This design was run with a modified .lib file in place of the original IHP SG13G2 PDK's. Gate delays, capacitances and power were changed (see the excerpt below), so these are not the results of the original IHP SG13G2. The PDK's .lef, .gds and wire RC files are unchanged.

File: config.mk
export PLATFORM = ihp-sg13g2
export DESIGN_NAME = data_mem_fetch_ctrl
export DESIGN_NICKNAME = d
export VERILOG_FILES = /design/src/rtl/wino_mem_pkg.sv /design/src/rtl/data_mem_fetch_ctrl.sv
export SDC_FILE = /design/constraint.sdc
export NUM_CORES = 1
export LEC_CHECK = 0
export BUFFER_PORTS_ARGS = -buffer_cell sg13g2_buf_4
export CAP_MARGIN = 30
export CORE_MARGIN = 30
export CORE_UTILIZATION = 56
export CTS_BUF_LIST = sg13g2_buf_4 sg13g2_buf_8
export CTS_CLUSTER_SIZE = 5
export DETAILED_ROUTE_END_ITERATION = 10
export LIB_FILES = /design/modified/sg13g2_stdcell_typ_1p20V_25C.lib
export PLACE_DENSITY = 0.84
export SYNTH_ARGS = -nofsm -noshare
export SYNTH_HDL_FRONTEND = slang
export SYNTH_SLANG_ARGS = --single-unit
File: constraint.sdc
create_clock -name clk -period 4.9 [get_ports clk]
set_input_delay 0.98 -clock clk [delete_from_list [all_inputs] [get_ports clk]]
set_output_delay 0.98 -clock clk [all_outputs]
set_load 0.01 [all_outputs]
File: src/rtl/wino_mem_pkg.sv
// rtl/wino_mem_pkg.sv - shared constants and fetch FSM state type for the Winograd input data memory
package wino_mem_pkg;

    localparam int MEM_DEPTH   = 128;
    localparam int ADDR_W      = 8;
    localparam int CH_W        = 4;
    localparam int TILE_ROWS   = 4;
    localparam int TILE_STRIDE = 2;

    typedef enum logic [1:0] {
        IDLE = 2'd0,
        LO   = 2'd1,
        HI   = 2'd2,
        FIN  = 2'd3
    } fetch_state_t;

endpackage

File: src/rtl/data_mem_fetch_ctrl.sv
// rtl/data_mem_fetch_ctrl.sv - dual-port read-address sequencer for F(2x2,3x3) input tiles
// Optional stall counter output enabled by DATA_MEM_FETCH_CTRL_PERF_EN.
module data_mem_fetch_ctrl #(
    parameter int ADDR_W    = wino_mem_pkg::ADDR_W,
    parameter int MEM_DEPTH = wino_mem_pkg::MEM_DEPTH,
    parameter int CH_W      = wino_mem_pkg::CH_W
) (
    input  logic              clk,
    input  logic              reset,
    input  logic              start,
    input  logic [ADDR_W-1:0] cfg_base_addr,
    input  logic [ADDR_W-1:0] cfg_num_rows,
    input  logic [CH_W-1:0]   cfg_num_ch,
    input  logic              scan_mode,
    input  logic              ready_in,
    output logic [ADDR_W-1:0] addr_1_out,
    output logic [ADDR_W-1:0] addr_2_out,
    output logic              package_1_valid_out,
    output logic              package_2_valid_out,
    output logic [CH_W-1:0]   ch_out,
    output logic [ADDR_W-2:0] tile_out,
    output logic              phase_out,
    output logic              last_out,
    output logic              busy,
    output logic              done,
    output logic              cfg_err
`ifdef DATA_MEM_FETCH_CTRL_PERF_EN
    ,
    output logic [15:0]       stall_cnt
`endif
);
    import wino_mem_pkg::*;

    localparam int SPAN_W = ADDR_W + CH_W + 1;

    fetch_state_t      state_q, state_d;
    logic [CH_W-1:0]   ch_q, ch_d;
    logic [ADDR_W-2:0] tile_q, tile_d;
    logic [ADDR_W-1:0] chbase_q, chbase_d;
    logic [ADDR_W-1:0] rows_q, rows_d;
    logic [ADDR_W-2:0] tlast_q, tlast_d;
    logic [CH_W-1:0]   chlast_q, chlast_d;

    logic [ADDR_W-1:0] addr1_q, addr1_d;
    logic [ADDR_W-1:0] addr2_q, addr2_d;
    logic              vld_q, vld_d;
    logic [CH_W-1:0]   ch_out_q, ch_out_d;
    logic [ADDR_W-2:0] tile_out_q, tile_out_d;
    logic              phase_q, phase_d;
    logic              last_q, last_d;
    logic              done_q, done_d;
    logic              err_q, err_d;

    logic [SPAN_W-1:0] span;
    logic              cfg_ok;
    logic              launch;
    logic [ADDR_W-1:0] row;

    // Range check is done wide so a large base plus image can never wrap into range.
    always_comb begin
        span   = SPAN_W'(cfg_base_addr) + SPAN_W'(cfg_num_ch) * SPAN_W'(cfg_num_rows);
        cfg_ok = !cfg_num_rows[0] && (cfg_num_rows >= ADDR_W'(TILE_ROWS))
                 && (cfg_num_ch != '0) && (span <= SPAN_W'(MEM_DEPTH));
        launch = (state_q == IDLE) && start && !scan_mode;
    end

    always_comb begin
        state_d  = state_q;
        ch_d     = ch_q;
        tile_d   = tile_q;
        chbase_d = chbase_q;
        rows_d   = rows_q;
        tlast_d  = tlast_q;
        chlast_d = chlast_q;
        err_d    = 1'b0;
        case (state_q)
            IDLE: begin
                if (launch) begin
                    if (cfg_ok) begin
                        state_d  = LO;
                        ch_d     = '0;
                        tile_d   = '0;
                        chbase_d = cfg_base_addr;
                        rows_d   = cfg_num_rows;
                        tlast_d  = (ADDR_W-1)'((cfg_num_rows >> 1) - ADDR_W'(2));
                        chlast_d = cfg_num_ch - CH_W'(1);
                    end else begin
                        err_d = 1'b1;
                    end
                end
            end
            LO: begin
                if (scan_mode) begin
                    state_d = IDLE;
                end else if (ready_in) begin
                    state_d = HI;
                end
            end
            HI: begin
                if (scan_mode) begin
                    state_d = IDLE;
                end else if (ready_in) begin
                    if (tile_q == tlast_q) begin
                        if (ch_q == chlast_q) begin
                            state_d = FIN;
                        end else begin
                            state_d  = LO;
                            tile_d   = '0;
                            ch_d     = ch_q + CH_W'(1);
                            chbase_d = chbase_q + rows_q;
                        end
                    end else begin
                        state_d = LO;
                        tile_d  = tile_q + (ADDR_W-1)'(1);
                    end
                end
            end
            FIN:     state_d = IDLE;
            default: state_d = IDLE;
        endcase
    end

    // Outputs are registered copies of what the next state will present.
    always_comb begin
        vld_d      = (state_d == LO) || (state_d == HI);
        row        = chbase_d + {tile_d, 1'b0};
        addr1_d    = '0;
        addr2_d    = '0;
        ch_out_d   = '0;
        tile_out_d = '0;
        phase_d    = 1'b0;
        last_d     = 1'b0;
        if (vld_d) begin
            addr1_d    = row + ((state_d == HI) ? ADDR_W'(TILE_STRIDE) : '0);
            addr2_d    = addr1_d + ADDR_W'(1);
            ch_out_d   = ch_d;
            tile_out_d = tile_d;
            phase_d    = (state_d == HI);
            last_d     = (state_d == HI) && (tile_d == tlast_d) && (ch_d == chlast_d);
        end
        done_d = (state_d == FIN);
    end

    always_ff @(posedge clk or posedge reset) begin
        if (reset) begin
            state_q    <= IDLE;
            ch_q       <= '0;
            tile_q     <= '0;
            chbase_q   <= '0;
            rows_q     <= '0;
            tlast_q    <= '0;
            chlast_q   <= '0;
            addr1_q    <= '0;
            addr2_q    <= '0;
            vld_q      <= 1'b0;
            ch_out_q   <= '0;
            tile_out_q <= '0;
            phase_q    <= 1'b0;
            last_q     <= 1'b0;
            done_q     <= 1'b0;
            err_q      <= 1'b0;
        end else begin
            state_q    <= state_d;
            ch_q       <= ch_d;
            tile_q     <= tile_d;
            chbase_q   <= chbase_d;
            rows_q     <= rows_d;
            tlast_q    <= tlast_d;
            chlast_q   <= chlast_d;
            addr1_q    <= addr1_d;
            addr2_q    <= addr2_d;
            vld_q      <= vld_d;
            ch_out_q   <= ch_out_d;
            tile_out_q <= tile_out_d;
            phase_q    <= phase_d;
            last_q     <= last_d;
            done_q     <= done_d;
            err_q      <= err_d;
        end
    end

`ifdef DATA_MEM_FETCH_CTRL_PERF_EN
    logic [15:0] stall_q, stall_d;

    always_comb begin
        stall_d = stall_q;
        if (launch && cfg_ok) begin
            stall_d = '0;
        end else if (vld_q && !ready_in && (stall_q != 16'hFFFF)) begin
            stall_d = stall_q + 16'd1;
        end
    end

    always_ff @(posedge clk or posedge reset) begin
        if (reset) begin
            stall_q <= '0;
        end else begin
            stall_q <= stall_d;
        end
    end

    assign stall_cnt = stall_q;
`endif

    assign addr_1_out          = addr1_q;
    assign addr_2_out          = addr2_q;
    assign package_1_valid_out = vld_q;
    assign package_2_valid_out = vld_q;
    assign ch_out              = ch_out_q;
    assign tile_out            = tile_out_q;
    assign phase_out           = phase_q;
    assign last_out            = last_q;
    assign busy                = vld_q;
    assign done                = done_q;
    assign cfg_err             = err_q;

endmodule

File: ihp-sg13g2_excerpts/config.mk
# Excerpt of ihp-sg13g2/config.mk
# A value set with ?= is a default, which the design's own settings replace.
export DONT_USE_CELLS += \
sg13g2_lgcp_1 \
sg13g2_sighold \
sg13g2_slgcp_1 \
sg13g2_dfrbp_2
export IO_PLACER_V ?= Metal2
export IO_PLACER_H ?= Metal3
export MIN_ROUTING_LAYER    ?= Metal2
export MAX_ROUTING_LAYER    ?= Metal5
File: ihp-sg13g2_excerpts/tech.lef
# Excerpt of ihp-sg13g2/lef/sg13g2_tech.lef
LAYER Metal1
  TYPE ROUTING ;
  DIRECTION HORIZONTAL ;
  PITCH 0.42 ;
  WIDTH 0.16 ;
END Metal1
LAYER Metal2
  TYPE ROUTING ;
  DIRECTION VERTICAL ;
  PITCH 0.48 ;
  WIDTH 0.20 ;
END Metal2
LAYER Metal3
  TYPE ROUTING ;
  DIRECTION HORIZONTAL ;
  PITCH 0.42 ;
  WIDTH 0.20 ;
END Metal3
LAYER Metal4
  TYPE ROUTING ;
  DIRECTION VERTICAL ;
  PITCH 0.48 ;
  WIDTH 0.20 ;
END Metal4
LAYER Metal5
  TYPE ROUTING ;
  DIRECTION HORIZONTAL ;
  PITCH 0.42 ;
  WIDTH 0.20 ;
END Metal5
# Excerpt of ihp-sg13g2/lef/sg13g2_stdcell.lef
SITE CoreSite
  CLASS CORE ;
  SIZE 0.48 BY 3.78 ;
END CoreSite
File: ihp-sg13g2_excerpts/setRC.tcl
# Excerpt of ihp-sg13g2/setRC.tcl
# kohm/um and pF/um, for estimates until the routed wires are extracted.
set_layer_rc -layer Metal2 -resistance 2.53519E-03 -capacitance 1.69121E-04
set_layer_rc -layer Metal3 -resistance 1.54329E-03 -capacitance 1.82832E-04
set_layer_rc -layer Metal4 -resistance 6.31424E-04 -capacitance 1.66454E-04
set_layer_rc -layer Metal5 -resistance 6.84051E-04 -capacitance 8.57431E-05
set_wire_rc -signal -resistance 2.07259E-03 -capacitance 1.73072E-04
set_wire_rc -clock -resistance 2.48603E-03 -capacitance 1.44812E-04
File: ihp-sg13g2_excerpts/modified/cells.lib
/* Modified .lib (not the original IHP SG13G2 values) */
/* Excerpt of the modified library that the flow read. Cells: for some kinds of gate, the type with
   the most total area after synthesis of run 1. Some cells of the worst setup path after synthesis
   of run 1 are included. Some of that path's arcs have their delay table, with only the index
   points near the path's slews and loads. Of an arc's conditions, only those that set its delay on
   the path are kept. Further tables are examples, with their first few index points only. Other
   cells, attributes and tables are omitted. */
/* /design/modified/sg13g2_stdcell_typ_1p20V_25C.lib (modified) */
library (sg13g2_stdcell_typ_1p20V_25C) {
  delay_model : table_lookup;
  capacitive_load_unit (1,pf);
  leakage_power_unit : "1pW";
  time_unit : "1ns";
  voltage_unit : "1V";
  nom_voltage : 1.2;
  power_lut_template (POWER_7x7ds1) {
    variable_1 : input_transition_time;
    variable_2 : total_output_net_capacitance;
  }
  lu_table_template (TIMING_DELAY_7x7ds1) {
    variable_1 : input_net_transition;
    variable_2 : total_output_net_capacitance;
  }
  power_lut_template (passive_POWER_7x1ds1) {
    variable_1 : input_transition_time;
  }
  cell (sg13g2_a21oi_1) {
    area : 9.072;
    cell_leakage_power : 41.2117;
    pin (Y) {
      direction : "output";
      function : "!((A1*A2)+B1)";
    }
    pin (A1) {
      direction : "input";
      capacitance : 0.00256183;
      rise_capacitance : 0.00253803;
      fall_capacitance : 0.00258563;
    }
    pin (A2) {
      direction : "input";
      capacitance : 0.00259207;
      rise_capacitance : 0.00263145;
      fall_capacitance : 0.00255269;
    }
    pin (B1) {
      direction : "input";
      capacitance : 0.00244655;
      rise_capacitance : 0.00250648;
      fall_capacitance : 0.00238662;
    }
  }
  cell (sg13g2_a221oi_1) {
    area : 14.5152;
    pin (Y) {
      direction : "output";
      function : "!((A1*A2)+(B1*B2)+C1)";
      timing () {
        related_pin : "B2";
        timing_sense : negative_unate;
        timing_type : combinational;
        when : "(A1 * !A2 * B1 * !C1)";
        cell_rise (TIMING_DELAY_7x7ds1) {
          index_1 ("0.0966, 0.174");
          index_2 ("0.001, 0.0234");
          values ( \
            "0.186686, 0.462498", \
            "0.21576, 0.499147" \
          );
        }
      }
    }
    pin (A1) {
      direction : "input";
      capacitance : 0.00252157;
      rise_capacitance : 0.00250006;
      fall_capacitance : 0.00254307;
    }
    pin (A2) {
      direction : "input";
      capacitance : 0.0025521;
      rise_capacitance : 0.00259315;
      fall_capacitance : 0.00251106;
    }
    pin (B1) {
      direction : "input";
      capacitance : 0.00248585;
      rise_capacitance : 0.00247878;
      fall_capacitance : 0.00249292;
    }
    pin (B2) {
      direction : "input";
      capacitance : 0.0025675;
      rise_capacitance : 0.00262246;
      fall_capacitance : 0.00251255;
    }
    pin (C1) {
      direction : "input";
      capacitance : 0.00242752;
      rise_capacitance : 0.00249336;
      fall_capacitance : 0.00236167;
    }
  }
  cell (sg13g2_and2_1) {
    area : 9.072;
    cell_leakage_power : 83.9421;
    pin (X) {
      direction : "output";
      function : "(A*B)";
    }
    pin (A) {
      direction : "input";
      capacitance : 0.00216118;
      rise_capacitance : 0.00216271;
      fall_capacitance : 0.00215963;
    }
    pin (B) {
      direction : "input";
      capacitance : 0.0021557;
      rise_capacitance : 0.00220107;
      fall_capacitance : 0.00211033;
    }
  }
  cell (sg13g2_and3_1) {
    area : 12.7008;
    pin (X) {
      direction : "output";
      function : "(A*B*C)";
      timing () {
        related_pin : "B";
        timing_sense : positive_unate;
        timing_type : combinational;
        cell_fall (TIMING_DELAY_7x7ds1) {
          index_1 ("0.0186, 0.0966, 0.174");
          index_2 ("0.001, 0.0234");
          values ( \
            "0.108992, 0.204678", \
            "0.170147, 0.267572", \
            "0.210427, 0.310684" \
          );
        }
      }
    }
    pin (A) {
      direction : "input";
      capacitance : 0.00215536;
      rise_capacitance : 0.00214931;
      fall_capacitance : 0.00216141;
    }
    pin (B) {
      direction : "input";
      capacitance : 0.00213725;
      rise_capacitance : 0.00217305;
      fall_capacitance : 0.00210145;
    }
    pin (C) {
      direction : "input";
      capacitance : 0.00214411;
      rise_capacitance : 0.00219012;
      fall_capacitance : 0.0020981;
    }
  }
  cell (sg13g2_buf_1) {
    area : 7.2576;
    cell_leakage_power : 67.2934;
    pin (X) {
      direction : "output";
      function : "A";
    }
    pin (A) {
      direction : "input";
      capacitance : 0.00187861;
      rise_capacitance : 0.00190297;
      fall_capacitance : 0.00185426;
    }
  }
  cell (sg13g2_buf_4) {
    area : 14.5152;
    pin (X) {
      direction : "output";
      function : "A";
      timing () {
        related_pin : "A";
        timing_sense : positive_unate;
        timing_type : combinational;
        cell_rise (TIMING_DELAY_7x7ds1) {
          index_1 ("0.0186, 0.0966");
          index_2 ("0.001, 0.0936");
          values ( \
            "0.0694454, 0.143543", \
            "0.110311, 0.185567" \
          );
        }
      }
    }
    pin (A) {
      direction : "input";
      capacitance : 0.00307278;
      rise_capacitance : 0.00320314;
      fall_capacitance : 0.00294244;
    }
  }
  cell (sg13g2_dfrbpq_1) {
    area : 48.9888;
    cell_leakage_power : 255.258;
    pin (Q) {
      direction : "output";
      function : "IQ";
      timing () {
        related_pin : "CLK";
        timing_sense : non_unate;
        timing_type : rising_edge;
        cell_rise (TIMING_DELAY_7x7ds1) {
          index_1 ("0.0186, 0.0966, 0.174");
          index_2 ("0.001, 0.0234, 0.039");
          values ( \
            "0.19539, 0.276945, 0.33109", \
            "0.242354, 0.324627, 0.378918", \
            "0.27444, 0.356563, 0.410839" \
          );
        }
      }
    }
    pin (CLK) {
      direction : "input";
      capacitance : 0.00227114;
      rise_capacitance : 0.00243487;
      fall_capacitance : 0.00208012;
      internal_power () {
        rise_power (passive_POWER_7x1ds1) {
          index_1 ("0.0186, 0.0966, 0.174");
          values ( \
            "0.0122619, 0.0118332, 0.0118625" \
          );
        }
      }
    }
    pin (D) {
      direction : "input";
      capacitance : 0.00116409;
      rise_capacitance : 0.00115581;
      fall_capacitance : 0.00117237;
    }
    pin (RESET_B) {
      direction : "input";
      capacitance : 0.00417106;
      rise_capacitance : 0.0041792;
      fall_capacitance : 0.00416427;
    }
    ff (IQ,IQN) {
      clear : "RESET_B'";
      clocked_on : "CLK";
      next_state : "D";
    }
  }
  cell (sg13g2_inv_1) {
    area : 5.4432;
    cell_leakage_power : 37.8019;
    pin (Y) {
      direction : "output";
      function : "!(A)";
    }
    pin (A) {
      direction : "input";
      capacitance : 0.0026954;
      rise_capacitance : 0.00274405;
      fall_capacitance : 0.00264677;
    }
  }
  cell (sg13g2_inv_4) {
    area : 10.8864;
    pin (Y) {
      direction : "output";
      function : "!(A)";
      timing () {
        related_pin : "A";
        timing_sense : negative_unate;
        timing_type : combinational;
        cell_fall (TIMING_DELAY_7x7ds1) {
          index_1 ("0.0186, 0.0966, 0.174, 0.3294");
          index_2 ("0.001, 0.0936, 0.156");
          values ( \
            "0.0283004, 0.125479, 0.186081", \
            "0.0556457, 0.204758, 0.270685", \
            "0.069485, 0.263831, 0.341679", \
            "0.0867474, 0.352272, 0.452532" \
          );
        }
      }
    }
    pin (A) {
      direction : "input";
      capacitance : 0.0105478;
      rise_capacitance : 0.010737;
      fall_capacitance : 0.0103586;
    }
  }
  cell (sg13g2_mux2_1) {
    area : 18.144;
    cell_leakage_power : 167.511;
    pin (X) {
      direction : "output";
      function : "(!S*A0)+(S*A1)";
      timing () {
        related_pin : "A0";
        timing_sense : positive_unate;
        timing_type : combinational;
        cell_rise (TIMING_DELAY_7x7ds1) {
          index_1 ("0.0186, 0.0966");
          index_2 ("0.001, 0.0234, 0.039");
          values ( \
            "0.0793178, 0.150218, 0.194784", \
            "0.114972, 0.186207, 0.23087" \
          );
        }
      }
    }
    pin (A0) {
      direction : "input";
      capacitance : 0.00216883;
      rise_capacitance : 0.00220195;
      fall_capacitance : 0.0021357;
    }
    pin (A1) {
      direction : "input";
      capacitance : 0.00225;
      rise_capacitance : 0.00228298;
      fall_capacitance : 0.00221701;
    }
    pin (S) {
      direction : "input";
      capacitance : 0.00393924;
      rise_capacitance : 0.00397534;
      fall_capacitance : 0.00390314;
    }
  }
  cell (sg13g2_nand2_1) {
    area : 7.2576;
    cell_leakage_power : 56.8719;
    pin (Y) {
      direction : "output";
      function : "!(A*B)";
      internal_power () {
        related_pin : "B";
        rise_power (POWER_7x7ds1) {
          index_1 ("0.0186, 0.0966");
          index_2 ("0.001, 0.0234");
          values ( \
            "0.00358694, 0.00385824", \
            "0.00330642, 0.00360792" \
          );
        }
      }
    }
    pin (A) {
      direction : "input";
      capacitance : 0.00242418;
      rise_capacitance : 0.00245922;
      fall_capacitance : 0.00238914;
    }
    pin (B) {
      direction : "input";
      capacitance : 0.00250162;
      rise_capacitance : 0.00260067;
      fall_capacitance : 0.00240257;
    }
  }
  cell (sg13g2_nand2_2) {
    area : 10.8864;
    pin (Y) {
      direction : "output";
      function : "!(A*B)";
      timing () {
        related_pin : "A";
        timing_sense : negative_unate;
        timing_type : combinational;
        cell_fall (TIMING_DELAY_7x7ds1) {
          index_1 ("0.0186, 0.0966");
          index_2 ("0.001, 0.0468");
          values ( \
            "0.0396954, 0.183736", \
            "0.0695898, 0.242936" \
          );
        }
      }
    }
    pin (A) {
      direction : "input";
      capacitance : 0.00469696;
      rise_capacitance : 0.00477474;
      fall_capacitance : 0.00461919;
    }
    pin (B) {
      direction : "input";
      capacitance : 0.00479903;
      rise_capacitance : 0.00499994;
      fall_capacitance : 0.00459812;
    }
  }
  cell (sg13g2_nor2_1) {
    area : 7.2576;
    cell_leakage_power : 33.9986;
    pin (Y) {
      direction : "output";
      function : "!(A+B)";
    }
    pin (A) {
      direction : "input";
      capacitance : 0.00282783;
      rise_capacitance : 0.00280133;
      fall_capacitance : 0.00285434;
    }
    pin (B) {
      direction : "input";
      capacitance : 0.00271473;
      rise_capacitance : 0.00278328;
      fall_capacitance : 0.00264617;
    }
  }
  cell (sg13g2_nor2_2) {
    area : 10.8864;
    pin (Y) {
      direction : "output";
      function : "!(A+B)";
      timing () {
        related_pin : "B";
        timing_sense : negative_unate;
        timing_type : combinational;
        cell_fall (TIMING_DELAY_7x7ds1) {
          index_1 ("0.0186, 0.0966, 0.174");
          index_2 ("0.001, 0.0234");
          values ( \
            "0.0312162, 0.0752244", \
            "0.0610406, 0.137539", \
            "0.0767592, 0.178325" \
          );
        }
      }
    }
    pin (A) {
      direction : "input";
      capacitance : 0.00539709;
      rise_capacitance : 0.00535457;
      fall_capacitance : 0.00543961;
    }
    pin (B) {
      direction : "input";
      capacitance : 0.00521202;
      rise_capacitance : 0.00534854;
      fall_capacitance : 0.00507548;
    }
  }
  cell (sg13g2_o21ai_1) {
    area : 9.072;
    cell_leakage_power : 91.1808;
    pin (Y) {
      direction : "output";
      function : "!((A1+A2)*B1)";
      timing () {
        related_pin : "B1";
        timing_sense : negative_unate;
        timing_type : combinational;
        when : "(!A1 * A2)";
        cell_rise (TIMING_DELAY_7x7ds1) {
          index_1 ("0.0186, 0.0966");
          index_2 ("0.001, 0.0234, 0.039");
          values ( \
            "0.0309293, 0.122558, 0.184258", \
            "0.0589906, 0.173762, 0.236804" \
          );
        }
      }
    }
    pin (A1) {
      direction : "input";
      capacitance : 0.00256238;
      rise_capacitance : 0.00263278;
      fall_capacitance : 0.00249198;
    }
    pin (A2) {
      direction : "input";
      capacitance : 0.00253886;
      rise_capacitance : 0.00268093;
      fall_capacitance : 0.00239678;
    }
    pin (B1) {
      direction : "input";
      capacitance : 0.00243932;
      rise_capacitance : 0.00250771;
      fall_capacitance : 0.00237093;
    }
  }
  cell (sg13g2_or2_1) {
    area : 9.072;
    pin (X) {
      direction : "output";
      function : "(A+B)";
      timing () {
        related_pin : "B";
        timing_sense : positive_unate;
        timing_type : combinational;
        cell_fall (TIMING_DELAY_7x7ds1) {
          index_1 ("0.0966, 0.174");
          index_2 ("0.001, 0.0234");
          values ( \
            "0.145112, 0.225854", \
            "0.172993, 0.255599" \
          );
        }
      }
    }
    pin (A) {
      direction : "input";
      capacitance : 0.00239469;
      rise_capacitance : 0.00238552;
      fall_capacitance : 0.00240384;
    }
    pin (B) {
      direction : "input";
      capacitance : 0.00222821;
      rise_capacitance : 0.00227849;
      fall_capacitance : 0.00217791;
    }
  }
  cell (sg13g2_or4_1) {
    area : 14.5152;
    cell_leakage_power : 57.0901;
    pin (X) {
      direction : "output";
      function : "(A+B+C+D)";
    }
    pin (A) {
      direction : "input";
      capacitance : 0.00251021;
      rise_capacitance : 0.00252299;
      fall_capacitance : 0.00249744;
    }
    pin (B) {
      direction : "input";
      capacitance : 0.00242224;
      rise_capacitance : 0.00245628;
      fall_capacitance : 0.0023882;
    }
    pin (C) {
      direction : "input";
      capacitance : 0.00239046;
      rise_capacitance : 0.00243991;
      fall_capacitance : 0.00234102;
    }
    pin (D) {
      direction : "input";
      capacitance : 0.00231082;
      rise_capacitance : 0.00241197;
      fall_capacitance : 0.00220967;
    }
  }
  cell (sg13g2_xnor2_1) {
    area : 14.5152;
    cell_leakage_power : 97.3835;
    pin (Y) {
      direction : "output";
      function : "!(A^B)";
      timing () {
        related_pin : "A";
        timing_sense : non_unate;
        timing_type : combinational;
        cell_fall (TIMING_DELAY_7x7ds1) {
          index_1 ("0.174, 0.3294");
          index_2 ("0.001, 0.0234");
          values ( \
            "0.146791, 0.324983", \
            "0.186481, 0.405715" \
          );
        }
      }
      internal_power () {
        related_pin : "B";
        rise_power (POWER_7x7ds1) {
          index_1 ("0.0186, 0.0966");
          index_2 ("0.001, 0.0234");
          values ( \
            "0.0163071, 0.0162393", \
            "0.0156158, 0.015939" \
          );
        }
      }
    }
    pin (A) {
      direction : "input";
      capacitance : 0.00427256;
      rise_capacitance : 0.00429778;
      fall_capacitance : 0.00424734;
    }
    pin (B) {
      direction : "input";
      capacitance : 0.00386712;
      rise_capacitance : 0.0038833;
      fall_capacitance : 0.00385093;
    }
  }
}
# results with the modified .lib
## Word-level counts from Yosys, hierarchy flattened

Cells that the tools add are included.

- Bits in registers: 72
- Input bits: 25
- Output and inout bits: 34
- Word-level logic and storage cells: 97

- $add $sub $neg: 9
- Multiply operators: 1
- Order comparisons: 2
- Equality and inequality tests: 10
- Multiplexer cells: 46
- Reductions and logical operators: 13

Operator list:

| kind | count |
|---|---|
| 7-bit two-way mux | 10 |
| 8-bit two-way mux | 8 |
| 4-bit two-way mux | 10 |
| 2-bit two-way mux | 9 |
| 8-bit adder | 2 |
| 8-bit case mux with 2 select lines | 1 |
| 7-bit equality test | 2 |
| 7-bit case mux with 2 select lines | 1 |
| 8-bit by 12-bit adder with 13-bit output | 1 |
| 13-bit by 8-bit <= comparator with 1-bit output (second input constant) | 1 |
| 4-bit by 8-bit multiplier with 12-bit output | 1 |
| 8-bit by 1-bit adder with 8-bit output (second input constant) | 1 |
| 8-bit by 2-bit adder with 8-bit output | 1 |
| 2-bit equality test (second input constant) | 4 |
| 4-bit equality test | 2 |
| 8-bit by 3-bit greater-or-equal comparator with 1-bit output (second input constant) | 1 |
| 2-bit case mux with 4 select lines | 1 |
| 4-bit case mux with 2 select lines | 1 |
| 7-bit by 1-bit adder with 7-bit output (second input constant) | 1 |
| 1-bit logical AND | 7 |
| 7-bit by 2-bit subtractor with 7-bit output (second input constant) | 1 |
| 1-bit two-way mux | 5 |
| 4-bit by 1-bit adder with 4-bit output (second input constant) | 1 |
| 2-bit by 1-bit equality test with 1-bit output (second input constant) | 2 |
| 6 further kinds | 7 |

## Logic depth before layout (Yosys ltp)

Gate-level depths: netlist of run 1.

- Depth in word-level cells: 12
- Depth in mapped cells: 26
- Mapped depth without buffers: 20

## Worst setup path after synthesis of run 1

Ideal clock, no wire load.

- Path kind: input to register
- Start point: input cfg_num_ch[2]
- End point: register addr2_q[6] (netlist: addr_2_out[6])
- Arrival: 5095 ps
- Data required time: 4738 ps
- Slack: -357 ps
- Cell stages on the path: 23
- Buffers on the path: 3
- Cells stage by stage: buf_2 buf_4 nand2_2 and3_1 or2_1 a221oi_1 and2_1 nand3_1 a221oi_1 a221oi_1 nor4_2 a21oi_2 or2_1 buf_4 a21oi_2 inv_4 o21ai_1 a21oi_2 nor4_2 xnor2_1 nor4_2 xnor2_1 nor2_2

- Elaborated cells between the ends (all ways): 23
- Classes of those cells: 4 x add/sub; 1 x mul; 1 x order compare; 2 x eq/ne; 11 x mux; 4 x reduce/logical

RTL lines:

| element | line | text |
|---|---|---|
| from (decl) | data_mem_fetch_ctrl.sv:13 | `input logic [CH_W-1:0] cfg_num_ch,` |
| 4-bit by 8-bit multiplier with 12-bit output | data_mem_fetch_ctrl.sv:61 | `span = SPAN_W'(cfg_base_addr) + SPAN_W'(cfg_num_ch) * SPAN_W'(cfg_num_rows);` |
| 8-bit by 12-bit adder with 13-bit output | data_mem_fetch_ctrl.sv:61 |  |
| 13-bit by 8-bit <= comparator with 1-bit output | data_mem_fetch_ctrl.sv:63 | `&& (cfg_num_ch != '0) && (span <= SPAN_W'(MEM_DEPTH));` |
| 1-bit logical AND * | data_mem_fetch_ctrl.sv:63 |  |
| 7-bit two-way mux * | data_mem_fetch_ctrl.sv:79 | `if (cfg_ok) begin` |
| 7-bit two-way mux * | data_mem_fetch_ctrl.sv:78 | `if (launch) begin` |
| 7-bit case mux with 2 select lines * | data_mem_fetch_ctrl.sv:76 | `case (state_q)` |
| named net tile_d[2] | data_mem_fetch_ctrl.sv:38 | `logic [ADDR_W-2:0] tile_q, tile_d;` |
| 8-bit adder * | data_mem_fetch_ctrl.sv:126 | `row = chbase_d + {tile_d, 1'b0};` |
| 8-bit by 2-bit adder with 8-bit output * | data_mem_fetch_ctrl.sv:134 | `addr1_d = row + ((state_d == HI) ? ADDR_W'(TILE_STRIDE) : '0);` |
| 8-bit by 1-bit adder with 8-bit output * | data_mem_fetch_ctrl.sv:135 | `addr2_d = addr1_d + ADDR_W'(1);` |
| 8-bit two-way mux * | data_mem_fetch_ctrl.sv:133 | `if (vld_d) begin` |
| named net addr2_d[6] | data_mem_fetch_ctrl.sv:45 | `logic [ADDR_W-1:0] addr2_q, addr2_d;` |
| to (signal assigned) | data_mem_fetch_ctrl.sv:171 | `addr2_q <= addr2_d;` |
| to (decl) | data_mem_fetch_ctrl.sv:45 |  |

Mark *: on every way through the listed nets, which the timed path passes. The rest lies on a longest branch.
A chain may end at the register's enable or synchronous reset.

## Worst setup path in the final report of run 1

- Start point: input cfg_num_rows[1]
- End point: register addr2_q[7] (netlist: addr_2_out[7])

- Elaborated cells between the ends (all ways): 24
- Classes of those cells: 4 x add/sub; 1 x mul; 2 x order compare; 2 x eq/ne; 11 x mux; 4 x reduce/logical

RTL lines:

| element | line | text |
|---|---|---|
| from (decl) | data_mem_fetch_ctrl.sv:12 | `input logic [ADDR_W-1:0] cfg_num_rows,` |
| 4-bit by 8-bit multiplier with 12-bit output / 8-bit by 3-bit greater-or-equal comparator with 1-bit output (equally long branches) | data_mem_fetch_ctrl.sv:61, data_mem_fetch_ctrl.sv:62 |  |
| 8-bit by 12-bit adder with 13-bit output / 1-bit logical AND (equally long branches) | data_mem_fetch_ctrl.sv:61, data_mem_fetch_ctrl.sv:62 |  |
| 13-bit by 8-bit <= comparator with 1-bit output / 1-bit logical AND (equally long branches) | data_mem_fetch_ctrl.sv:63 |  |
| 1-bit logical AND * | data_mem_fetch_ctrl.sv:63 |  |
| 8-bit two-way mux * | data_mem_fetch_ctrl.sv:79 |  |
| 8-bit two-way mux * | data_mem_fetch_ctrl.sv:78 |  |
| 8-bit case mux with 2 select lines * | data_mem_fetch_ctrl.sv:76 |  |
| named net chbase_d[6] | data_mem_fetch_ctrl.sv:39 | `logic [ADDR_W-1:0] chbase_q, chbase_d;` |
| 8-bit adder * | data_mem_fetch_ctrl.sv:126 |  |
| 8-bit by 2-bit adder with 8-bit output * | data_mem_fetch_ctrl.sv:134 |  |
| 8-bit by 1-bit adder with 8-bit output * | data_mem_fetch_ctrl.sv:135 |  |
| 8-bit two-way mux * | data_mem_fetch_ctrl.sv:133 |  |
| named net addr2_d[7] | data_mem_fetch_ctrl.sv:45 |  |

Marked as above.

## Cells and area after synthesis of run 1, for the excerpt's cell types

Instances and area:

| cell | count | total area (um^2) |
|---|---|---|
| dfrbpq_1 | 72 | 3527.2 |
| xnor2_1 | 62 | 899.9 |
| nand2_1 | 69 | 500.8 |
| o21ai_1 | 53 | 480.8 |
| a21oi_1 | 42 | 381.0 |
| nor2_1 | 52 | 377.4 |
| mux2_1 | 20 | 362.9 |
| buf_1 | 49 | 355.6 |
| and2_1 | 28 | 254.0 |
| a221oi_1 | 15 | 217.7 |
| inv_1 | 26 | 141.5 |
| and3_1 | 10 | 127.0 |
| or4_1 | 8 | 116.1 |
| or2_1 | 12 | 108.9 |
| buf_4 | 3 | 43.5 |
| nand2_2 | 3 | 32.7 |
| inv_4 | 1 | 10.9 |
| nor2_2 | 1 | 10.9 |
| other types (18) | 192 | 2142.2 |
| all cells | 718 | 10091.1 |

## Worst setup path after synthesis of run 1, arc by arc

Ideal clock, no wire load.

- Path kind: input to register
- Arrival at the input port: 0.9800 ns

Arc by arc:

| cell | pins | edge in and out | input slew (ns) | fanout | load (pF) | arc delay (ns) |
|---|---|---|---|---|---|---|
| buf_2 | A to X | rise to rise | 0.0000 | 5 | 0.0131 | 0.0643 |
| buf_4 | A to X | rise to rise | 0.0370 | 10 | 0.0270 | 0.1000 |
| nand2_2 | A to Y | rise to fall | 0.0435 | 7 | 0.0203 | 0.1138 |
| and3_1 | B to X | fall to fall | 0.1063 | 3 | 0.0074 | 0.2031 |
| or2_1 | A to X | fall to fall | 0.0604 | 1 | 0.0025 | 0.1388 |
| a221oi_1 | A2 to Y | fall to rise | 0.0339 | 4 | 0.0098 | 0.2777 |
| and2_1 | A to X | rise to rise | 0.2615 | 2 | 0.0048 | 0.2468 |
| nand3_1 | C to Y | rise to fall | 0.0691 | 1 | 0.0025 | 0.1190 |
| a221oi_1 | B2 to Y | fall to rise | 0.1000 | 2 | 0.0051 | 0.2388 |
| a221oi_1 | A1 to Y | rise to fall | 0.1868 | 2 | 0.0081 | 0.2102 |
| nor4_2 | B to Y | fall to rise | 0.1661 | 4 | 0.0127 | 0.3445 |
| a21oi_2 | A2 to Y | rise to fall | 0.2774 | 4 | 0.0096 | 0.1770 |
| or2_1 | B to X | fall to fall | 0.1066 | 1 | 0.0029 | 0.1557 |
| buf_4 | A to X | fall to fall | 0.0365 | 5 | 0.0201 | 0.0826 |
| a21oi_2 | A2 to Y | fall to rise | 0.0302 | 5 | 0.0228 | 0.1640 |
| inv_4 | A to Y | rise to fall | 0.1671 | 4 | 0.0107 | 0.0882 |
| o21ai_1 | B1 to Y | fall to rise | 0.0642 | 2 | 0.0074 | 0.0775 |
| a21oi_2 | B1 to Y | rise to fall | 0.1320 | 2 | 0.0079 | 0.0795 |
| nor4_2 | A to Y | fall to rise | 0.0847 | 4 | 0.0122 | 0.3164 |
| xnor2_1 | A to Y | rise to fall | 0.2749 | 3 | 0.0102 | 0.2569 |
| nor4_2 | A to Y | fall to rise | 0.1619 | 4 | 0.0118 | 0.3421 |
| xnor2_1 | A to Y | rise to rise | 0.2740 | 1 | 0.0054 | 0.2428 |
| nor2_2 | B to Y | rise to fall | 0.1634 | 1 | 0.0012 | 0.0754 |

- Arrival: 5.0951 ns
- Data required time: 4.7380 ns
- Slack: -0.3571 ns

# results with the modified .lib
==> results.md, run 1 <==
* Ant diodes at 0
* Initial drt markers at 600
* Skew final at 0.00888 ns
* Critical path's most frequent cell: buf_1
* Final Worst Setup Slack at -0.296 ns
* Req. time, crit path at 5.04 ns
* Largest net degree at the start of global routing at 17
* Worst path arrival time at 5.34 ns
* Routed WL at 27800 um
* Core ar. at 17700 um^2
* Drt wl/cell at 26.8 um
* Post-synthesis cell area at 10100 um^2
* Failing checks: max-fanout violations, negative setup slack
* Global-route wire length before repair at 39800 um
* Inserted Clock Buffers at 17
* Worst-path clk slew at 0.03 ns
* Cells after Synth at 718
* Final Setup Violations at 7
* CP max FO at 8
* Status: finished, violations left
* Post-route minimum period at 5.20 ns
* Cell variety after synth at 36
* Post-layout nets at 1058
* Root Driver: buf_4
* Total power at 2860 uW
* Pwr/cell area at 210 nW/um^2
* Area delta synth->final at 34.9%
* Max cap viols at 0
* Most frequent cells after synthesis: dfrbpq_1, nand2_1, xnor2_1
* Post-route ant nets at 0
* Seq cells post-synth at 72
* Clk buf depth at 2
* Multi-input logic area at 6080 um^2
* Skew-Pair Late Insertion Delay at 0.31 ns
* Top cell type's share of synthesized area at 0.350
* VDD IR-drop max at 4360 uV
* Rel. slew slack at 0.842
* Via density at 6.62
* Part of the Yosys area used for sequential elements at 0.350
* Register Area at 3530 um^2
* Critical path launch point type: input pin
* Hold Crit Class: reg -> reg
* CTS H-tree lvls at 4
* Antenna violations before repair at 0
* Drt pass-1 iters at 5
* Max Slew Vio Count at 0
* Total vias in the final route at 6877
* Max-fanout violation count at 1
* Clock sinks at 72
* Vias in the first global route at 6071
* Die area at 37700 um^2
* TritonCTS clock tree: built
* Main synth FF type: dfrbpq_1
* Chip Width at 194 um
* Post-CTS Hold Buffers at 0
* Number of fill cells at 705
* Die height at 194 um
* Final worst-path cycle share at 1.06
* Grt ovf at 0
* YS warnings at 1
* Leak Pwr at 0.226 uW
* Fin. Hold Viols at 0
* TAP cells at 0
* Layout cell share with drive strength beyond 1 at 0.172
* IO buf count at 58
* # IOs at 59
* Row cnt at 35
* Slew at the pin closest to its max-slew limit at 0.397 ns
* Slowest stage delay, CP at 0.35 ns
* Mapped Nets at 743
* Critical-path top delay cell: nor4_2
* DP HPWL at 19400 um
* Post-Syn Area per Cell at 14.1 um^2
* Overall Global Routing Usage at 0.0918
* Count leader, synth: dfrbpq_1
* Crit end category: flip-flop
* RSZ-0062 raised after global routing: true
* Leading area contributor after synthesis: dfrbpq_1
* Initial Util at 0.570
* Drc violations at 0
* Dpl ws at -0.475 ns
* Final Wtd Congestion at 0.545
* Crit Path Class: in -> reg
* Main area contributors after synthesis: dfrbpq_1, xnor2_1, nand2_1, o21ai_1, a21oi_1
* F_max at 0.192 GHz
==> critical path, delay by kind of cell <==
family / cells / cell delay (ns)
compound gates: 9 / 1.38
simple gates: 9 / 1.72
buf+inv: 12 / 1.27
==> kinds of logic (layout without fill, tap and decap cells) <==
group,Yosys count,after routing,synth area share
flip-flops,72,72,0.350
multiplexers,20,20,0.0360
XOR/XNOR,84,84,0.121
AO/OA/AOI/OAI,143,143,0.146
AND/OR/NAND/NOR,308,308,0.280
buffers and inverters,91,412,0.0667
==> per-stage QoR <==
stage / hold WS (ns) / utilization / TNS (ns) / cell area, um^2 / cells
after floorplan: 0.356 / - / -0.249 / 10100 / 718
after global placement: 0.380 / 0.683 / -0.743 / 12100 / 938
after detailed placement: 0.382 / 0.683 / -2.69 / 12100 / 938
after CTS: 0.396 / 0.724 / 0 / 12800 / 995
after global routing: 0.412 / 0.768 / -2.95 / 13600 / 1039
final: 0.393 / 0.768 / -1.19 / 13600 / 1039
==> final timing paths <==
kind	slack, ns	startpoint	cells past startpoint	end
max in group asynchronous	3.02	reset	6	tile_out[2]$_DFF_PP0_
setup reg to reg	0.44	tile_q[5]$_DFF_PP0_	19	addr_2_out[6]$_DFF_PP0_
hold / removal	0.39	rows_q[4]$_DFFE_PP0P_	1	rows_q[4]$_DFFE_PP0P_
setup / recovery	-0.30	cfg_num_rows[1]	30	addr_2_out[7]$_DFF_PP0_
min in group asynchronous	1.09	reset	2	chbase_q[0]$_DFF_PP0_
hold reg to reg	0.39	rows_q[4]$_DFFE_PP0P_	1	rows_q[4]$_DFFE_PP0P_
==> report_power, final <==
group / switching [uW] / internal [uW] / total, uW
Combinational: 415 / 743 / 1160
Sequential: 57.5 / 1040 / 1090
Clock: 144 / 463 / 607
==> layer usage <==
| layer | track usage | share of wire | routed length, um | vias up |
|---|---|---|---|---|
| Metal1 | - | - | - | 3159 |
| Metal2 | 0.252 | 0.49 | 13600 | 3141 |
| Metal3 | 0.123 | 0.38 | 10600 | 567 |
| Metal4 | 0.00769 | 0.13 | 3520 | 10 |
| Metal5 | 0 | 0.0028 | 77 | - |
==> repair_timing <==
| action | CTS | global route |
|---|---|---|
| hold endpoints to repair | 0 | 0 |
| setup buffers | 33 | 52 |
| cloned | 0 | 0 |
| endpoints found under the setup margin | 7 | 9 |
| pin swaps | 30 | 86 |
| gates resized for setup | 11 | 68 |
==> cells in the final DEF, fill, tap and decap left out, types with 8 or more instances in the layout <==
cell type / synthesis / routed
buf_1: 49 / 249
dfrbpq_1: 72 / 72
xnor2_1: 62 / 62
nand2_1: 69 / 59
buf_4: 3 / 57
o21ai_1: 53 / 53
nor2_1: 52 / 44
buf_2: 10 / 41
a21oi_1: 42 / 38
inv_1: 26 / 33
and2_1: 28 / 27
nand3_1: 25 / 25
buf_8: 1 / 24
xor2_1: 22 / 22
mux2_1: 20 / 20
a22oi_1: 16 / 16
nor3_1: 21 / 16
nand2b_1: 16 / 16
a221oi_1: 15 / 15
nor2b_1: 16 / 14
nand4_1: 13 / 13
nand2_2: 3 / 13
a21o_1: 12 / 12
or2_1: 12 / 12
and3_1: 10 / 10
a21oi_2: 5 / 9
nor2_2: 1 / 9
nor4_2: 4 / 9
nor4_1: 13 / 8
or4_1: 8 / 8
or3_1: 8 / 8
==> registers in the layout, indices dropped and copies added (netlist names), 2 cells and up <==
register / count
addr_1_out: 8
addr_2_out: 8
chbase_q: 8
rows_q: 8
tile_out: 7
tile_q: 7
tlast_q: 7
ch_out: 4
ch_q: 4
chlast_q: 4
state_q: 2
==> cell type report <==
cell class              count  share of cell area
multi-input cells         555               0.447
clock buffers              17              0.0288
flip-flops and latches     72               0.259
repair buffers            359               0.250
inverters                  28              0.0119
clock inverters             8             0.00320
Note: power is estimated with default switching activity, not from simulation.
==> inputs of run 2 (changes only) <==
ABC_AREA = 1   (was not set)
BUFFER_PORTS_ARGS = -buffer_cell sg13g2_buf_2   (was -buffer_cell sg13g2_buf_4)
CORE_UTILIZATION = 55   (was 56)
PLACE_DENSITY = 0.83   (was 0.84)
clock period = 4.6 ns   (was 4.9 ns; I/O delays follow)
# results with the modified .lib
==> results.md, run 2 <==
* Global-route wire length before repair at 38800 um (was 39800 um)
* Critical path's most frequent cell: buf_1 (unchanged)
* Root Driver: buf_4 (unchanged)
* Die height at 191 um (was 194 um)
* Vias in the first global route at 5878 (was 6071)
* Final Wtd Congestion at 0.506 (was 0.545)
* Most frequent cells in the layout: buf_1, inv_1, buf_2 (was buf_1, dfrbpq_1, xnor2_1)
* Drt pass-1 iters at 5 (unchanged)
* Req. time, crit path at 4.72 ns (was 5.04 ns)
* VDD IR-drop max at 6040 uV (was 4360 uV)
* Rel. slew slack at 0.716 (was 0.842)
* Total vias in the final route at 7393 (was 6877)
* Worst-path clk slew at 0.03 ns (about the same)
* DP HPWL at 17600 um (was 19400 um)
* IO buf count at 58 (unchanged)
* Reg2Reg Depth at 20 (was 19)
* Cells on Worst Hold Path at 1 (unchanged)
* Top cell type's share of synthesized area at 0.375 (was 0.350)
* Reg2reg setup slack at 0.17 ns (was 0.44 ns)
* Final Core Density at 0.795 (was 0.768)
* Worst hold start: rows_q[0]$_DFFE_PP0P_ (was rows_q[4]$_DFFE_PP0P_)
* Skew-Pair Late Insertion Delay at 0.31 ns (about the same)
* Post-Syn Area per Cell at 13.0 um^2 (was 14.1 um^2)
* Post-layout nets at 1150 (was 1058)
* CP max FO at 3 (was 8)
* Failing checks: max-fanout violations, negative setup slack (unchanged)
* Reg2reg start: tile_q[0]$_DFF_PP0_ (was tile_q[5]$_DFF_PP0_)
* Fin. Hold Viols at 0 (unchanged)
* Row cnt at 34 (was 35)
* Grt ovf at 0 (unchanged)
* Skew final at 0.00994 ns (was 0.00888 ns)
* Chip Width at 191 um (was 194 um)
* Most frequent cells after synthesis: nand2_1, inv_1, dfrbpq_1 (was dfrbpq_1, nand2_1, xnor2_1)
* Leak Pwr at 0.208 uW (was 0.226 uW)
* Clock sinks at 72 (unchanged)
* Largest net degree at the start of global routing at 17 (unchanged)
* Post-route minimum period at 5.83 ns
* Crit end category: flip-flop (unchanged)
* Part of the Yosys area used for sequential elements at 0.375 (was 0.350)
* # IOs at 59 (unchanged)
* Inserted Clock Buffers at 17 (unchanged)
* Drc violations at 0 (unchanged)
* Hold Crit Class: reg -> reg (unchanged)
* Crit Path Class: in -> reg (unchanged)
* Main synth FF type: dfrbpq_1 (unchanged)
* Post-synthesis cell area at 9410 um^2 (was 10100 um^2)
* Dpl cell area at 11100 um^2 (was 12100 um^2)
* CTS H-tree lvls at 4 (unchanged)
* Worst path arrival time at 5.95 ns (was 5.34 ns)
* Die area at 36400 um^2 (was 37700 um^2)
* Cell variety after synth at 34 (was 36)
* Core ar. at 16700 um^2 (was 17700 um^2)
* Slowest stage delay, CP at 0.30 ns (was 0.35 ns)
* Ant diodes at 0 (unchanged)
* Mapped Nets at 750 (was 743)
* Main area contributors after synthesis: dfrbpq_1, nand2_1, xnor2_1, o21ai_1, inv_1 (was dfrbpq_1, xnor2_1, nand2_1, o21ai_1, a21oi_1)
* Crit path launch: cfg_num_rows[2] (was cfg_num_rows[1])
* Clk buf depth at 2 (unchanged)
* Post-layout instance area at 13300 um^2 (was 13600 um^2)
* Routed WL at 32200 um (was 27800 um)
* Initial Util at 0.563 (was 0.570)
* Commonest non-fill, non-tap cell in the layout: buf_1 (unchanged)
* Max Slew Vio Count at 0 (unchanged)
* Drt wl/cell at 28.5 um (was 26.8 um)
* Max cap viols at 0 (unchanged)
* Final worst-path cycle share at 1.27
* Overall Global Routing Usage at 0.0920 (was 0.0918)
* Seq cells post-synth at 72 (unchanged)
* F_max at 0.171 GHz
* Dpl ws at -0.907 ns (was -0.475 ns)
* Via density at 6.54 (was 6.62)
* Critical-path top delay cell: xor2_1 (was nor4_2)
* Endpoint, Worst Hold: rows_q[0]$_DFFE_PP0P_ (was rows_q[4]$_DFFE_PP0P_)
* Layout cell share with drive strength beyond 1 at 0.238 (was 0.172)
* RSZ-0062 raised after global routing: true (unchanged)
* Status: finished, violations left (unchanged)
* TritonCTS clock tree: built (unchanged)
* Post-route ant nets at 0 (unchanged)
* Antenna violations before repair at 0 (unchanged)
* Slew at the pin closest to its max-slew limit at 0.712 ns (was 0.397 ns)
* Post-CTS Hold Buffers at 0 (unchanged)
* Leading area contributor after synthesis: dfrbpq_1 (unchanged)
* Area delta synth->final at 41.3% (was 34.9%)
* YS warnings at 1 (unchanged)
* Hold slack at 0.400 ns (was 0.393 ns)
* Final Worst Setup Slack at -1.23 ns (was -0.296 ns)
* Worst R2R End: addr_1_out[6]$_DFF_PP0_ (was addr_2_out[6]$_DFF_PP0_)
* Final Setup Violations at 30 (was 7)
* Max-fanout violation count at 1 (unchanged)
* Pwr/cell area at 261 nW/um^2 (was 210 nW/um^2)
* Count leader, synth: nand2_1 (was dfrbpq_1)
* TAP cells at 0 (unchanged)
* Critical path launch point type: input pin (unchanged)
* Cells after Synth at 725 (was 718)
* Initial drt markers at 785 (was 600)
==> run 2: critical path: cells and delay by family <==
family | cells | cell delay, ns
simple gates | 14 | 1.95
compound gates | 8 | 1.34
xor+xnor | 2 | 0.45
buf+inv | 13 | 1.27
==> run 2: worst max-delay path by stage <==
stage	endpoint	slack, ns	cells past startpoint
after global routing	addr_2_out[7]$_DFF_PP0_	-1.62	38
after CTS	addr_2_out[7]$_DFF_PP0_	-0.29	35
final	addr_1_out[6]$_DFF_PP0_	-1.23	37
after global placement	addr_2_out[7]$_DFF_PP0_	-0.53	34
after floorplan	addr_2_out[7]$_DFF_PP0_	-0.18	32
after detailed placement	addr_2_out[7]$_DFF_PP0_	-0.91	36
==> run 2: area by class of cell <==
class	count	area, um^2
Clock buffer	17	392
Clock inverter	8	43.5
Timing Repair Buffer	407	3410
Fill cell	561	3420
Inverter	108	648
Multi-Input combinational cell	519	5270
Sequential cell	72	3530
==> run 2: metal layers <==
metal   routed length [um]  up-vias  global-route usage
Metal1                   -     3169                   -
Metal2               14600     3332               0.250
Metal3               11000      866               0.122
Metal4                6470       26              0.0120
Metal5                 110        -                   0
==> run 2: cell families after synthesis <==
family                    share of synthesized area
and+or+nand+nor                               0.293
buffers and inverters                         0.100
AOI/OAI and AO/OA                             0.133
DFF                                           0.375
xor gates and xnor gates                     0.0988
==> run 2: stage by stage <==
stage	cells	setup TNS, ns	power, uW
final	1131	-26.29	3470
after global placement	966	-3.44	2250
after CTS	1076	-1.41	3130
after global routing	1131	-36.80	3570
after floorplan	725	-0.318	1950
after detailed placement	966	-8.96	2300
==> run 2: repair_timing <==
item	4_1_cts	5_1_grt
endpoints found under the setup margin	10	37
pin swaps	62	89
setup buffers	89	60
resized for setup	54	86
==> run 2: where the power goes <==
part	internal [uW]	switching [uW]
logic	982	621
clock network	494	175
registers	1130	65.5
==> inputs of run 3 (changes only) <==
CORE_UTILIZATION = 54   (was 55)
CTS_BUF_LIST = not set   (was sg13g2_buf_4 sg13g2_buf_8)
PLACE_DENSITY = 0.82   (was 0.83)
# results with the modified .lib
==> results.md, run 3 (synthesized netlist as in run 2, its figures left out) <==
* RSZ-0062 raised after global routing: true (unchanged)
* Initial Util at 0.557 (was 0.563)
* Post-route minimum period at 5.49 ns (was 5.83 ns)
* Non-filler cells, final at 1046 (was 1131)
* Pwr/cell area at 261 nW/um^2 (about the same)
* Post-layout nets at 1065 (was 1150)
* TAP cells at 0 (unchanged)
* Skew-Pair Late Insertion Delay at 0.30 ns (was 0.31 ns)
* Placed cell count at 962 (was 966)
* Drc violations at 0 (unchanged)
* DP HPWL at 18400 um (was 17600 um)
* Clk buf depth at 2 (unchanged)
* Row cnt at 34 (unchanged)
* Seq pwr share at 0.365 (was 0.345)
* Skew final at 0.00452 ns (was 0.00994 ns)
* F_max at 0.182 GHz (was 0.171 GHz)
* Inserted Clock Buffers at 17 (unchanged)
* Most frequent cells in the layout: buf_1, nand2_1, inv_1 (was buf_1, inv_1, buf_2)
* Setup TNS at -7.14 ns (was -26.29 ns)
* Max-fanout violation count at 1 (unchanged)
* Clock sinks at 72 (unchanged)
* Wire length on Metal2 at 12900 um (was 14600 um)
* Max cap viols at 0 (unchanged)
* Rel. slew slack at 0.791 (was 0.716)
* Clock power share at 0.214 (was 0.193)
* Layout cell share with drive strength beyond 1 at 0.222 (was 0.238)
* Global-route wire length before repair at 37000 um (was 38800 um)
* Critical-path top delay cell: xnor2_1 (was xor2_1)
* Drt pass-1 iters at 5 (unchanged)
* Dpl cell area at 11100 um^2 (about the same)
* Metal4 WL post-DR at 3210 um (was 6470 um)
* Max Slew Vio Count at 0 (unchanged)
* Cells on Worst Hold Path at 1 (unchanged)
* Initial drt markers at 552 (was 785)
* Final Wtd Congestion at 0.501 (was 0.506)
* Final Worst Setup Slack at -0.893 ns (was -1.23 ns)
* Hold Crit Class: reg -> reg (unchanged)
* Failing checks: max-fanout violations, negative setup slack (unchanged)
* Switching share of total power at 0.225 (was 0.249)
* Final worst-path cycle share at 1.19 (was 1.27)
* Crit-path leading delay family: simple AND/OR/NAND/NOR gates (unchanged)
* Vias in the first global route at 5687 (was 5878)
* Reg2reg start: tile_q[0]$_DFF_PP0_ (unchanged)
* Chip Width at 192 um (was 191 um)
* Reg2Reg Depth at 20 (unchanged)
* IO buf count at 58 (unchanged)
* Internal power at 2530 uW (was 2600 uW)
* Critical path's most frequent cell: nand2_2 (was buf_1)
* TritonCTS clock tree: built (unchanged)
* Comb power frac at 0.420 (was 0.462)
* Root Driver: buf_4 (unchanged)
* Post-route ant nets at 0 (unchanged)
* Area delta synth->final at 32.9% (was 41.3%)
* # IOs at 59 (unchanged)
* Worst R2R End: addr_2_out[7]$_DFF_PP0_ (was addr_1_out[6]$_DFF_PP0_)
* Core ar. at 16900 um^2 (was 16700 um^2)
* Worst-path clk slew at 0.03 ns (about the same)
* Routed WL at 25700 um (was 32200 um)
* Final Core Density at 0.740 (was 0.795)
* Via density at 6.10 (was 6.54)
* Req. time, crit path at 4.75 ns (was 4.72 ns)
* Post-layout instance area at 12500 um^2 (was 13300 um^2)
* Largest net degree at the start of global routing at 17 (unchanged)
* Die area at 36900 um^2 (was 36400 um^2)
* Fin. Hold Viols at 0 (unchanged)
* Antenna violations before repair at 0 (unchanged)
* Endpoint, Worst Hold: rows_q[0]$_DFFE_PP0P_ (unchanged)
* CTS H-tree lvls at 4 (unchanged)
* Multi-input logic area at 5120 um^2 (was 5270 um^2)
* Critical path launch point type: input pin (unchanged)
* Total vias in the final route at 6379 (was 7393)
* NetSw at 733 uW (was 861 uW)
* Post-CTS Hold Buffers at 0 (unchanged)
* Worst hold start: rows_q[0]$_DFFE_PP0P_ (unchanged)
* Crit end category: flip-flop (unchanged)
* Leak Pwr at 0.233 uW (was 0.208 uW)
* Slew at the pin closest to its max-slew limit at 0.525 ns (was 0.712 ns)
* Crit Path Class: in -> reg (unchanged)
* Register Area at 3530 um^2 (unchanged)
* Worst path arrival time at 5.65 ns (was 5.95 ns)
* Ant diodes at 0 (unchanged)
* Overall Global Routing Usage at 0.0868 (was 0.0920)
* Drt wl/cell at 24.6 um (was 28.5 um)
* Final Setup Violations at 14 (was 30)
* Commonest non-fill, non-tap cell in the layout: buf_1 (unchanged)
* CP max FO at 5 (was 3)
* Grt ovf at 0 (unchanged)
* WL Metal3 at 9460 um (was 11000 um)
* Number of fill cells at 691 (was 561)
* Die height at 192 um (was 191 um)
* Critical path buffer and inverter count at 8 (was 13)
* Reg2reg setup slack at 0.38 ns (was 0.17 ns)
* VDD IR-drop max at 7870 uV (was 6040 uV)
* Slowest stage delay, CP at 0.33 ns (was 0.30 ns)
* Dpl ws at -0.978 ns (was -0.907 ns)
* Status: finished, violations left (unchanged)
## run 3: power groups by stage
stage	Clock, uW	Combinational (uW)	Sequential, uW
3_3_place_gp	0	1080	1190
4_1_cts	704	1220	1190
6_report	700	1370	1190
5_1_grt	734	1460	1200
2_1_floorplan	0	778	1180
3_5_place_dp	0	1130	1200
## run 3: worst max-delay path by stage
stage	startpoint	endpoint	slack [ns]	cells after the start
floorplan	cfg_num_rows[2]	addr_2_out[7]$_DFF_PP0_	-0.18	32
global placement	cfg_num_rows[1]	addr_2_out[7]$_DFF_PP0_	-0.53	33
detailed placement	cfg_num_ch[2]	addr_2_out[7]$_DFF_PP0_	-0.98	33
CTS	cfg_num_rows[1]	addr_2_out[7]$_DFF_PP0_	-0.29	36
global route	cfg_num_rows[2]	addr_2_out[6]$_DFF_PP0_	-1.10	36
finish	cfg_num_rows[2]	addr_2_out[7]$_DFF_PP0_	-0.89	36
## run 3: metrics by stage
stage | total power, uW | hold WS [ns]
after floorplan | 1950 | 0.349
after global placement | 2270 | 0.375
after detailed placement | 2320 | 0.388
after CTS | 3110 | 0.397
after global routing | 3390 | 0.410
final | 3260 | 0.395
## run 3: repair_timing
item | CTS | global route
gates resized for setup | 49 | 42
pin swaps | 63 | 43
endpoints found under the setup margin | 13 | 27
setup buffers | 41 | 28
## run 3: worst register-to-register path: stages (launching register included)
cell and delay [ns]:
dfrbpq_1 0.29, xor2_1 0.22, nor4_1 0.36, nand4_1 0.53
nand2_1 0.23, nor3_1 0.17, nand2_1 0.13, nor2_1 0.12
nor2_1 0.17, a22oi_1 0.20, and2_1 0.24, xnor2_1 0.20
xnor2_1 0.22, inv_1 0.12, o21ai_1 0.15, buf_1 0.11
xor2_1 0.14, buf_2 0.11, nand2_2 0.11, o21ai_1 0.17
nor2b_2 0.08
## run 3: final cells by class
cell class / instances / area share
Multi-Input combinational cell: 519 / 0.410
Clock buffer: 25 / 0.0372
Inverter: 108 / 0.0509
Timing Repair Buffer: 322 / 0.220
Sequential cell: 72 / 0.282
## run 3: per-layer routing
layer | track usage | vias to the layer above | share of wire
Metal1 | - | 3008 | -
Metal2 | 0.238 | 2837 | 0.50
Metal3 | 0.119 | 513 | 0.37
Metal4 | 0.00423 | 21 | 0.12
Metal5 | 0 | - | 0.0062
